File: src/rtl/display_pkg.sv
// Shared widths, digit type and anode helpers for the display scan driver.
package display_pkg;
  localparam int DIGIT_W    = 4;
  localparam int STATE_W    = 3;
  localparam int MAX_DIGITS = 8;

  typedef logic [DIGIT_W-1:0] digit_t;

  // Active-low anodes: all ones means every digit is dark.
  function automatic logic [MAX_DIGITS-1:0] ANODE_OFF();
    return '1;
  endfunction
endpackage

File: src/rtl/refresh_prescaler.sv
// Slot timer: counts 0..DIV-1 while enabled; tc_o marks the wrap edge.
module refresh_prescaler #(
  parameter int DIV = 50000
) (
  input  logic                    clk_i,
  input  logic                    reset_n_i,
  input  logic                    enable_i,
  output logic [$clog2(DIV)-1:0]  count_o,
  output logic                    tc_o
);
  localparam int CW = $clog2(DIV);
  localparam logic [CW-1:0] LAST = CW'(DIV - 1);

  assign tc_o = enable_i && (count_o == LAST);

  always_ff @(posedge clk_i or negedge reset_n_i) begin
    if (!reset_n_i) begin
      count_o <= '0;
    end else if (enable_i) begin
      count_o <= tc_o ? '0 : count_o + CW'(1);
    end
  end
endmodule

File: src/rtl/display_scanner.sv
// Time-multiplexed scan driver for a common-anode multi-digit display with
// per-frame snapshot, guard interval and leading-zero blanking.
module display_scanner
  import display_pkg::*;
#(
  parameter int NUM_DIGITS   = 4,
  parameter int REFRESH_DIV  = 50000,
  parameter int GUARD_CYCLES = 500
) (
  input  logic                          clk_i,
  input  logic                          reset_n_i,
  input  logic                          enable_i,
  input  logic                          blank_lz_i,
  input  logic [DIGIT_W*NUM_DIGITS-1:0] digits_i,
  output logic [STATE_W-1:0]            state_o,
  output digit_t                        current_digit_o,
  output logic [NUM_DIGITS-1:0]         anode_o,
  output logic                          frame_o
);
  localparam int CNT_W = $clog2(REFRESH_DIV);
  localparam logic [CNT_W-1:0]      GUARD    = CNT_W'(GUARD_CYCLES);
  localparam logic [STATE_W-1:0]    LAST_IDX = STATE_W'(NUM_DIGITS - 1);
  localparam logic [NUM_DIGITS-1:0] OFF      = NUM_DIGITS'(ANODE_OFF());

  logic [CNT_W-1:0]              pcnt, pcnt_next;
  logic                          tc;
  logic [STATE_W-1:0]            idx, idx_next;
  logic [DIGIT_W*NUM_DIGITS-1:0] snap, snap_next;
  logic                          primed, load;
  digit_t                        digit_next;
  logic                          blank_next;
  logic [NUM_DIGITS-1:0]         lit_next, anode_next;

  refresh_prescaler #(.DIV(REFRESH_DIV)) u_prescaler (
    .clk_i     (clk_i),
    .reset_n_i (reset_n_i),
    .enable_i  (enable_i),
    .count_o   (pcnt),
    .tc_o      (tc)
  );

  assign state_o = idx;

  // Everything is computed from post-edge values so that index, digit data
  // and the guard blanking all switch on the same TC edge.
  always_comb begin
    pcnt_next = tc ? '0 : pcnt + CNT_W'(1);
    idx_next  = idx;
    if (tc) idx_next = (idx == LAST_IDX) ? '0 : idx + STATE_W'(1);
    load      = !primed || (tc && (idx_next == '0));
    snap_next = load ? digits_i : snap;

    digit_next = '0;
    blank_next = blank_lz_i && (idx_next != '0);
    lit_next   = '1;
    for (int k = 0; k < NUM_DIGITS; k++) begin
      if (idx_next == STATE_W'(k)) begin
        digit_next  = snap_next[k*DIGIT_W +: DIGIT_W];
        lit_next[k] = 1'b0;
      end
      if (STATE_W'(k) >= idx_next && snap_next[k*DIGIT_W +: DIGIT_W] != '0)
        blank_next = 1'b0;
    end

    anode_next = (pcnt_next < GUARD || blank_next) ? OFF : lit_next;
  end

  always_ff @(posedge clk_i or negedge reset_n_i) begin
    if (!reset_n_i) begin
      idx             <= '0;
      snap            <= '0;
      primed          <= 1'b0;
      current_digit_o <= '0;
      anode_o         <= OFF;
      frame_o         <= 1'b0;
    end else if (enable_i) begin
      idx             <= idx_next;
      snap            <= snap_next;
      primed          <= 1'b1;
      current_digit_o <= digit_next;
      anode_o         <= anode_next;
      frame_o         <= load;
    end else begin
      anode_o         <= OFF;
      frame_o         <= 1'b0;
    end
  end
endmodule

File: config.mk
export PLATFORM = asap7
export DESIGN_NAME = display_scanner
export DESIGN_NICKNAME = d
export VERILOG_FILES = /design/src/rtl/display_pkg.sv /design/src/rtl/refresh_prescaler.sv /design/src/rtl/display_scanner.sv
export SDC_FILE = /design/constraint.sdc
export NUM_CORES = 1
export LEC_CHECK = 0
export ABC_AREA = 0
export BUFFER_PORTS_ARGS = -buffer_cell BUFx2_ASAP7_75t_R
export CAP_MARGIN = 40
export CORE_MARGIN = 1
export CORE_UTILIZATION = 35
export CORNER = BC
export DETAILED_ROUTE_END_ITERATION = 8
export PLACE_DENSITY = 0.52
export SYNTH_ARGS = -nofsm -noshare
export SYNTH_HDL_FRONTEND = slang
export SYNTH_SLANG_ARGS = --single-unit
File: constraint.sdc
# times in ps, capacitances in fF
create_clock -name clk_i -period 710 [get_ports clk_i]
set_input_delay 35.5 -clock clk_i [delete_from_list [all_inputs] [get_ports clk_i]]
set_output_delay 35.5 -clock clk_i [all_outputs]
set_load 5 [all_outputs]
Word level (Yosys, flattened, before mapping):

Cells that the tools add are included.

* word-level logic and storage cells: 54
* output and inout port bits: 12
* input port bits: 20
* flip-flop bits (word level): 45

* $add $sub $neg: 2
* order comparisons: 5
* muxes and demuxes: 19
* reduce and logical (&&, ||, !) cells: 16
* equality and inequality tests: 5

Operators with widths (number)
* two-way mux 16 bit: 2
* two-way mux 4 bit: 6
* adder 16 x 1 -> 16 bit, second input constant: 1
* == test 16 bit, second input constant: 1
* less-than comparator 16 x 9 -> 1 bit, second input constant: 1
* nonzero test 4 bit: 4
* == test 3 x 2 -> 1 bit, second input constant: 3
* two-way mux 1 bit: 9
* logical AND 1 bit: 7
* >= comparator 1 x 3 -> 1 bit, first input constant: 2
* >= comparator 2 x 3 -> 1 bit, first input constant: 2
* two-way mux 3 bit: 2
* adder 3 x 1 -> 3 bit, second input constant: 1
* == test 3 x 1 -> 1 bit, second input constant: 1
* zero test 3 bit: 1
* nonzero test 3 bit: 1
* logical OR 1 bit: 2
* zero test 1 bit: 1

Longest topological paths before layout:

Gate-level depths: netlist of the first run.

* word-level depth: 16
* depth in mapped cells: 10

Modules after synthesis:

Synthesis of the first run repeated with hierarchy kept, for this count alone.

* cells, all modules: 285
* area, all modules: 39.570 um^2

Modules (own cells, without submodules)
* display_scanner: area an instance 27.440 um^2, cells each 203, instances 1
* refresh_prescaler: area an instance 12.131 um^2, cells each 82, instances 1

Worst setup path after synthesis of the first run:

Ideal clock, no wire load.

* path kind: reg-to-reg
* start: register u_prescaler.count_o[0]
* end: register anode_o[2]
* buffers on the path: 0
* data arrival time: 256.3 ps
* cell stages (with the launch flop): 9
* setup slack: 438.5 ps
* data required time: 694.8 ps
* period minus slack after synthesis: 271.5 ps
* setup time: 15.2 ps
* cell sequence: DFFASRHQNx1 OR4x2 OR4x2 OR4x1 XOR2x2 AND2x4 OR4x1 AND3x2 NAND2x2

* cells in the longest elaborated chain, start to end: 16

Ends and longest elaborated chain
* start: declaration: line refresh_prescaler.sv:8 `output logic [$clog2(DIV)-1:0] count_o,`
* start signal: assignment: line refresh_prescaler.sv:20 `count_o <= tc_o ? '0 : count_o + CW'(1);`
* parallel branches: the longest is 14 deep, another holds adder 16 x 1 -> 16 bit
* two-way mux 4 bit *: line display_scanner.sv:65 `anode_next = (pcnt_next < GUARD || blank_next) ? OFF : lit_next;`
* two-way mux 4 bit *: line display_scanner.sv:76 `end else if (enable_i) begin`
* end signal: assignment: line display_scanner.sv:81 `anode_o <= anode_next;`
* end: declaration: line display_scanner.sv:17 `output logic [NUM_DIGITS-1:0] anode_o,`

Mark *: on every way between the ends.
A chain may end at the register's enable or synchronous reset.

Final worst setup path of the first run:

* start: register u_prescaler.count_o[12]
* end: register current_digit_o[3]

* cells in the longest elaborated chain, start to end: 11

Ends and longest elaborated chain
* == test 16 bit *: line refresh_prescaler.sv:14 `assign tc_o = enable_i && (count_o == LAST);`
* logical AND 1 bit *: line refresh_prescaler.sv:14
* two-way mux 3 bit: line display_scanner.sv:49 `if (tc) idx_next = (idx == LAST_IDX) ? '0 : idx + STATE_W'(1);`
* zero test 3 bit: line display_scanner.sv:50, display_scanner.sv:57
* logical AND 1 bit: line display_scanner.sv:50 `load = !primed || (tc && (idx_next == '0));`
* logical OR 1 bit: line display_scanner.sv:50
* two-way mux 16 bit: line display_scanner.sv:51 `snap_next = load ? digits_i : snap;`
* two-way mux 4 bit (3 in series): line display_scanner.sv:57 `if (idx_next == STATE_W'(k)) begin`
* two-way mux 4 bit *: line display_scanner.sv:57
* end signal: assignment: line display_scanner.sv:80 `current_digit_o <= digit_next;`
* end: declaration: line display_scanner.sv:16 `output digit_t current_digit_o,`

Every way passes the cells marked *; elsewhere a longest branch is shown, timed or not.

==> results of run 1 <==
==> cell usage in the layout, fill, tap and decap left out, types with 7 or more instances in the layout <==
| master | instances |
|---|---|
| DFFASRHQNx1 | 45 |
| TIEHIx1 | 45 |
| AO21x1 | 42 |
| NOR2x1 | 39 |
| BUFx2 | 37 |
| INVx1 | 29 |
| OR4x1 | 13 |
| AND3x1 | 8 |
| NAND2x1 | 8 |
| OA21x2 | 7 |
| OAI21x1 | 7 |
==> how the worst max path moves through the flow <==
stage	slack (ps)	depth (start not counted)	startpoint	to
after global placement	327	9	enable_i	snap[1]
after CTS	395	9	u_prescaler.count_o[12]	anode_o[1]
after global routing	382	9	u_prescaler.count_o[12]	anode_o[1]
after detailed placement	358	10	enable_i	anode_o[1]
final	394	9	u_prescaler.count_o[12]	current_digit_o[3]
after floorplan	438	8	u_prescaler.count_o[0]	anode_o[2]
==> flip-flops by register name (all words and copies together) (netlist names) <==
register	cells
primed	1
snap	16
current_digit_o	4
frame_o	1
anode_o	4
u_prescaler.count_o	16
state_o	3
==> report_power, final <==
group	internal (mW)	switching [mW]	leakage, nW
logic	0.0378	0.0303	17.4
registers	0.101	0.0236	5.35
clock network	0.0177	0.0294	0.413
total	0.156	0.0832	23.2
==> worst max-delay path, cell delays in order (launching register included) <==
cell and delay [ps]:
DFFASRHQNx1 57, INVx1 16, OR4x1 35, OR4x1 36, OAI21x1 47, BUFx12 38, NOR2x1 10, AO21x1 17
AO222x2 32, OA22x2 19
==> cell type report <==
class	instances	share of cell area [%]
inverters	31	3.08
well taps	76	4.88
flip-flops and latches	45	37.5
tie cells	45	4.33
repair buffers	32	5.49
clock buffers	7	1.35
multi-input cells	189	43.3
==> logic make-up after synthesis <==
| family | Yosys count |
|---|---|
| and+or+nand+nor | 108 |
| AOI/OAI and AO/OA | 71 |
| DFF | 45 |
| buffers and inverters | 41 |
| xor gates and xnor gates | 10 |
| other | 1 |
==> routing by layer <==
metal | vias up | share of wire (%)
M7 | - | 0
M6 | 0 | 0
M5 | 0 | 3.5
M4 | 25 | 6.5
M3 | 137 | 45
M2 | 1559 | 45
M1 | 1058 | -
==> metrics.csv, run 1 <==
metric,value,unit
status,"complete, no violations",
wl,772,um
wire_per_inst,1.82,um
synth-xor-area-share,4.10,%
yosysMostFrequentCell,DFFASRHQNx1,
holdCritStartpoint,digits_i[1],
grt_util_m4,1.90,%
seq_area,17.1,sq um
drt_pass1_iterations,2,
synth_common_cells,"DFFASRHQNx1 (45), AO21x1 (42), NOR2x1 (39), INVx1 (29), OR4x1 (13)",
die_h,12.6,um
min_period,316,ps
io_pins,32,
hold_buffers,0,
placedCellCount,418,
layout_setup_ws,394,ps
tritoncts,done,
drt_iter0_markers,85,
place_hpwl,585,um
hold_end,snap[1],
fmax,3160,MHz
yosysTopAreaCell,DFFASRHQNx1,
use_m3,11.2,%
drc,0,
whs,6.08,ps
cts.clk_slew.worst_paths,28,ps
yosys.area_share.adder,0,%
cts_resized,0,
multi_input_area,19.7,sq um
coreArea,108,sq um
r2r_slack,394,ps
post_layout_nonfiller_instances,425,
post_dp_cell_area,44.8,sq um
synth_compound_area_share,19.1,%
ys_seq_area_share,43.6,%
syn-cell-area,39.1,sq um
via_count,2779,
drv_slew,0,
via_per_inst,6.54,
ys_types,39,
synth_area_leaders,"DFFASRHQNx1 (44%), AO21x1 (9.4%), NOR2x1 (8.7%)",
cts_root_buf,BUFx2,
route.m4.wl,50,um
crit_path_start_kind,flip-flop,
numCtsBuffers,5,
r2r_cells,9,
setup_viol,0,
maxCapViolCount,0,
clockBufferDepth,2,
m2_usage,14.7,%
relSlewSlack,51.7,%
required,748,ps
skew,3.65,ps
async_reset_ff_share,100,%
place_ws,358,ps
dieArea,158,sq um
cts.sink_count,45,
synth_comb_area_leader,simple AND/OR/NAND/NOR gates,
critPathKind,flip-flop to flip-flop,
min_path_type,primary input to flip-flop,
fin_area,45.4,sq um
post-cts-setup-buffers,0,
grt_pass1_vias,2569,
syn_area_per_cell,0.142,sq um
fillCellCount,584,
gr-usage-all-layers,6.08,%
power,240,uW
htreeDepth,2,
wl_m2,347,um
utilization,42.1,%
synth_simple_gate_area_share,27.2,%
cellPowerDensity,5270,mW/mm^2
nNetsFinal,369,
ant_nets,0,
yosys_warnings,1,
r2r_end,current_digit_o[3],
synth_ff_type,DFFASRHQNx1,
grt_max_degree,46,
leakagePower,23.2,nW
grt_overflow,0,
std_cell_rows,38,
worst_pin_slew,154,ps
initial_core_util,36.2,%
cp-end-kind,flip-flop,
clk_latency,41,ps
rsz0062_at_grt,false,
report.final.hold_viol_count,0,
routabilityCongestion,0.523,
m3_length,347,um
grt_pass1_wl,1260,um
r2r-start,u_prescaler.count_o[12],
finalCritPeriodShare,44.5,%
critPathMaxFanout,19,
top_usage_layer,M2,
die_w,12.6,um
synth_cells,276,
areaGrowthSynthToFinish,16.2,%
drive_above_1_share,26.4,%
port_buffers,31,
worstHoldPathCells,2,
max-vdd-ir-drop,1500,uV
ys_ff_latch,45,
finalSetupTns,0,ps
diodes,0,
synth_top_area_share,43.6,%
arrival,354,ps
(Power assumes the default switching activity.)
==> inputs of run 2 (changes only) <==
- ABC_AREA: 0 -> 1
- PLACE_DENSITY: 0.52 -> 0.54
- clock period: 710 -> 270 ps (I/O delays scaled with it)
==> run 2 against run 1 <==
The flow now finishes with violations (negative hold slack). Utilization increased by 2.0 points. Largest cell class unchanged. Critical path type unchanged. Clock-buffer cell count decreased by 2. Die area is 15% higher. Clock skew decreased by 0.72 ps. Sequential power is 140% higher.
==> metrics.csv, run 2 <==
metric,value,unit
status,finished with violations,
violations,negative hold slack,
slowest_delay,62,ps
drive_above_1_share,27.0,%
max-vdd-ir-drop,3360,uV
cts.sink_count,45,
post_dp_cell_area,53.0,sq um
yosys_warnings,1,
synth-xor-area-share,2.43,%
numCtsBuffers,5,
synth_compound_area_share,18.7,%
relSlewSlack,55.5,%
fmax,3860,MHz
die_w,13.5,um
drt_iter0_markers,69,
fillCellCount,684,
top_regs,"snap x16, u_prescaler.count_o x16",
async_reset_ff_share,100,%
arrival,300,ps
wire_per_inst,1.54,um
synth_top_area_share,36.9,%
report.final.hold_viol_count,4,
skew,2.93,ps
min_period,259,ps
leakagePower,30.1,nW
worst_pin_slew,142,ps
whs,-1.62,ps
port_buffers,31,
drc,0,
cellPowerDensity,14300,mW/mm^2
synth_common_cells,"NOR2x1 (92), INVx1 (51), DFFASRHQNx1 (45), NAND2x1 (32), AO21x1 (30)",
routabilityCongestion,0.543,
coreArea,130,sq um
yosysMostFrequentCell,NOR2x1,
grt_max_degree,39,
cts_root_buf,BUFx4,
setup_viol,0,
grt_pass1_vias,3005,
grt_pass1_wl,1420,um
finalSetupTns,0,ps
syn-cell-area,46.2,sq um
yosys.area_share.adder,0,%
layout_common_cells,"NOR2x1 (91), BUFx2 (53), INVx1 (50), DFFASRHQNx1 (45), TIEHIx1 (45)",
initial_core_util,35.6,%
power,815,uW
finalCritPeriodShare,96.0,%
cts.clk_slew.worst_paths,22,ps
io_pins,32,
nNetsFinal,505,
r2r-start,u_prescaler.count_o[4],
cp-end-kind,flip-flop,
ys_seq_area_share,36.9,%
ys_ff_latch,45,
synth_simple_gate_area_share,33.7,%
ys_types,31,
yosysTopAreaCell,DFFASRHQNx1,
maxCapViolCount,0,
via_count,3249,
critPathKind,flip-flop to flip-flop,
synth_ff_type,DFFASRHQNx1,
synth_comb_area_leader,simple AND/OR/NAND/NOR gates,
crit_path_start_kind,flip-flop,
via_per_inst,5.70,
syn_area_per_cell,0.127,sq um
die_h,13.5,um
areaGrowthSynthToFinish,23.7,%
synth_cells,363,
gr-usage-all-layers,6.24,%
clk_latency,46,ps
worstPathCellList,"NAND2x1, NOR2x1, NAND2x1, NOR2x1, NAND3x2, BUFx6f, AOI21x1, NOR2x1, NOR2x1, NAND2x1, AOI21x1, AOI21x1, NAND2x1",
critPathSlowestCell,DFFASRHQNx1,
place_hpwl,662,um
r2r_end,anode_o[1],
r2r_slack,11,ps
required,311,ps
clockBufferDepth,2,
final_common_cell,NOR2x1,
min_path_type,primary input to asynchronous set/reset pin,
tritoncts,done,
r2r_cells,13,
critPathMaxFanout,8,
grt_overflow,0,
wl,879,um
fin_area,57.2,sq um
std_cell_rows,42,
drt_pass1_iterations,4,
ant_nets,0,
drv_slew,0,
htreeDepth,2,
diodes,0,
dieArea,182,sq um
synth_area_leaders,"DFFASRHQNx1 (37%), NOR2x1 (17%), AOI21x1 (6.1%)",
-- run 2: changes by cell type after synthesis, moves of 5 or more --
cell	change
AOI21x1	+23
XNOR2x2	-5
AO21x1	-12
NAND2x1	+24
NOR2x1	+53
INVx1	+22
NAND3x1	+6
OAI21x1	+6
OR4x1	-13
OR3x1	-6
-- run 2: what timing repair did --
action,in CTS,in global routing
setup buffers,0,17
hold endpoints to repair,57,0
endpoints found under the setup margin,0,4
hold buffers,22,0
gates resized for setup,0,2
-- run 2: cells by family after synthesis --
| family | Yosys count |
|---|---|
| other | 1 |
| DFF | 45 |
| xor gates and xnor gates | 7 |
| and+or+nand+nor | 160 |
| buffers and inverters | 69 |
| AOI/OAI and AO/OA | 81 |
-- run 2: through the flow --
stage | utilization, % | setup WS (ps) | instances
2_1_floorplan | - | 16.7 | 407
4_1_cts | 42.8 | 5.37 | 553
3_5_place_dp | 40.8 | 9.02 | 523
5_1_grt | 44.0 | -0.122 | 570
3_3_place_gp | 40.8 | 9.22 | 523
6_report | 44.0 | 10.7 | 570
-- run 2: worst max-delay path by stage --
stage	startpoint	end	slack (ps)	depth (start not counted)
after floorplan	u_prescaler.count_o[1]	anode_o[0]	17	13
after global placement	u_prescaler.count_o[3]	anode_o[2]	9	13
after detailed placement	u_prescaler.count_o[2]	anode_o[1]	9	13
after CTS	u_prescaler.count_o[2]	anode_o[1]	5	13
after global routing	u_prescaler.count_o[4]	anode_o[1]	-0.1	13
final	u_prescaler.count_o[4]	anode_o[1]	11	13
-- run 2: cell type report --
type                            count  area [sq um]  share of cell area (%)
Timing Repair Buffer               86          6.87                    12.0
Tie cell                           45          1.97                    3.44
Clock inverter                      3         0.510                   0.893
Clock buffer                        5         0.510                   0.893
Inverter                           54          2.42                    4.23
Sequential cell                    45          17.1                    29.8
Multi-Input combinational cell    248          25.4                    44.4
Tap cell                           84          2.45                    4.28
-- run 2: routing by layer --
| layer | vias to the layer above | GRT usage (%) | wire length [um] | share of wire (%) |
|---|---|---|---|---|
| M7 | - | 0 | 0 | 0 |
| M3 | 103 | 11.5 | 407 | 46 |
| M2 | 1796 | 15.2 | 395 | 45 |
| M4 | 21 | 2.08 | 55 | 6.3 |
| M6 | 0 | 0 | 0 | 0 |
| M1 | 1329 | - | - | - |
| M5 | 0 | 1.78 | 21 | 2.4 |
-- run 2: critical path: cells and delay by family, from the launching register on --
| kind | cells | cell delay (ps) |
|---|---|---|
| AND/OR/NAND/NOR | 9 | 131 |
| flip-flops | 1 | 62 |
| AO/OA/AOI/OAI | 3 | 37 |
| buffers and inverters | 1 | 20 |
-- run 2: report_power, final --
group / total (mW) / internal, mW / switching (mW)
sequential: 0.298 / 0.255 / 0.0430
combinational: 0.365 / 0.170 / 0.195
clock: 0.152 / 0.0539 / 0.0983
total: 0.815 / 0.479 / 0.336
==> inputs of run 3 (changes only) <==
- PLACE_DENSITY: 0.54 -> 0.52
- clock period: 270 -> 310 ps (I/O delays scaled with it)
==> run 3 against run 2 <==
The run now ends clean. First-iteration DRC count is 23% lower. Non-clock buffer count down 40. Hold slack better by 2.7 ps. Register-to-register slack better by 16 ps. Fmax fell by 8.3%. Utilization fell by 2.6 points. Final cell count shrank 7.0%. Via count shrank 3.8%. Clock skew decreased by 0.65 ps. Combinational power is 29% lower. Flip-flop and latch count unchanged. Worst setup slack better by 16 ps. Critical path type unchanged. Highest routed layer unchanged.
==> metrics.csv, run 3 (synthesized netlist as in run 2, its figures left out) <==
metric,value,unit
wire_per_inst,1.72,um
numCtsBuffers,5,
grt_max_degree,46,
fmax,3540,MHz
skew,2.28,ps
final_common_cell,NOR2x1,
post-cts-setup-buffers,0,
fin_area,53.8,sq um
cp-end-kind,flip-flop,
port_buffers,31,
cpMostUsedCell,NOR2x1,
route.m4.wl,59,um
p_seq_share,39.1,%
wl,910,um
critPathLaunch,u_prescaler.count_o[0],
r2r_cells,13,
holdCritStartpoint,digits_i[15],
p_int,422,uW
nNetsFinal,465,
ant_nets,0,
cts.clk_slew.worst_paths,19,ps
p_sw,273,uW
io_pins,32,
via_per_inst,5.90,
coreArea,130,sq um
via_count,3127,
finalSetupTns,0,ps
crit_family,simple AND/OR/NAND/NOR gates,
m3_length,409,um
multi_input_area,25.3,sq um
wl_m2,413,um
areaGrowthSynthToFinish,16.3,%
drc,0,
dieArea,182,sq um
fillCellCount,712,
switching_share,39.3,%
clockBufferDepth,2,
hold_end,snap[15],
required,341,ps
arrival,314,ps
diodes,0,
critPathMaxFanout,21,
drt_iter0_markers,53,
routabilityCongestion,0.530,
worst_pin_slew,118,ps
top_regs,"snap x16, u_prescaler.count_o x16",
grt_pass1_wl,1450,um
layout_common_cells,"NOR2x1 (92), INVx1 (51), DFFASRHQNx1 (45), TIEHIx1 (45), BUFx2 (42)",
report.final.hold_viol_count,0,
die_w,13.5,um
slowest_delay,56,ps
crit_path_start_kind,flip-flop,
routed.top_layer,M5,
min_path_type,primary input to flip-flop,
power,694,uW
maxCapViolCount,0,
combPwrFrac,37.3,%
place_hpwl,685,um
post_layout_nonfiller_instances,530,
grt_overflow,0,
worstPathCellList,"NOR2x2, NAND2x2, NOR2x2, NAND3x2, OAI21x1, BUFx6f, NOR2x1, NOR2x1, NOR2x1, NAND2x1, AOI21x1, AOI21x1, NAND2x1",
drive_above_1_share,20.0,%
leakagePower,26.2,nW
clk_latency,44,ps
cts_resized,0,
drt_pass1_iterations,3,
tritoncts,done,
die_h,13.5,um
relSlewSlack,63.0,%
std_cell_rows,42,
cts_root_buf,BUFx4,
r2r_slack,27,ps
drv_slew,0,
cts.sink_count,45,
gr-usage-all-layers,6.45,%
grt_pass1_vias,2946,
worstHoldPathCells,4,
critPathKind,flip-flop to flip-flop,
initial_core_util,35.6,%
rsz0062_at_grt,false,
min_period,283,ps
clkPwrFrac,23.6,%
finalCritPeriodShare,91.2,%
setup_viol,0,
post_dp_cell_area,51.9,sq um
max-vdd-ir-drop,3500,uV
r2r-start,u_prescaler.count_o[0],
path_buf_inv,1,
critPathSlowestCell,DFFASRHQNx1,
placedCellCount,511,
seq_area,17.1,sq um
htreeDepth,2,
hold_buffers,10,
status,"complete, no violations",
cellPowerDensity,12900,mW/mm^2
r2r_end,anode_o[3],
-- run 3: cell count changes in the layout (fill, tap and decap cells not counted), sizes merged --
cell     change
INV          -2
CKINVDC      -1
BUF         -37
-- run 3: cell type report --
type | count | share of cell area, %
Tie cell | 45 | 3.66
Timing Repair Buffer | 46 | 6.45
Sequential cell | 45 | 31.7
Clock buffer | 8 | 2.03
Multi-Input combinational cell | 248 | 47.1
Inverter | 54 | 4.47
Tap cell | 84 | 4.56
-- run 3: power groups by stage --
| stage | logic (mW) | clock network (mW) | registers (mW) |
|---|---|---|---|
| floorplan | 0.246 | 0 | 0.258 |
| global placement | 0.256 | 0 | 0.276 |
| detailed placement | 0.257 | 0 | 0.277 |
| CTS | 0.261 | 0.168 | 0.272 |
| global route | 0.274 | 0.175 | 0.274 |
| finish | 0.259 | 0.164 | 0.271 |
-- run 3: layer usage --
metal / up-vias / GRT usage [%]
M1: 1249 / -
M3: 122 / 12.1
M5: 0 / 2.31
M2: 1734 / 15.8
M4: 22 / 1.55
M6: 0 / 0
M7: - / 0
-- run 3: how the worst max path moves through the flow --
stage | to | slack, ps | cells after the start
2_1_floorplan | anode_o[0] | 57 | 13
3_3_place_gp | anode_o[3] | 30 | 13
3_5_place_dp | anode_o[3] | 29 | 13
4_1_cts | anode_o[3] | 25 | 13
5_1_grt | anode_o[2] | 10 | 13
6_report | anode_o[3] | 27 | 13
-- run 3: through the flow --
step | utilization, % | setup WS (ps) | hold WS [ps]
after floorplan | - | 56.7 | -10.3
after global placement | 40.0 | 30.0 | 24.7
after detailed placement | 40.0 | 29.2 | 25.0
after CTS | 41.4 | 24.7 | 0.539
after global routing | 41.4 | 10.2 | 1.10
final | 41.4 | 27.2 | 1.11
-- run 3: worst min-delay path, stage by stage --
cell     delay [ps]
BUFx2            11
AOI21x1           6
NOR2x1           11
AO21x1           16
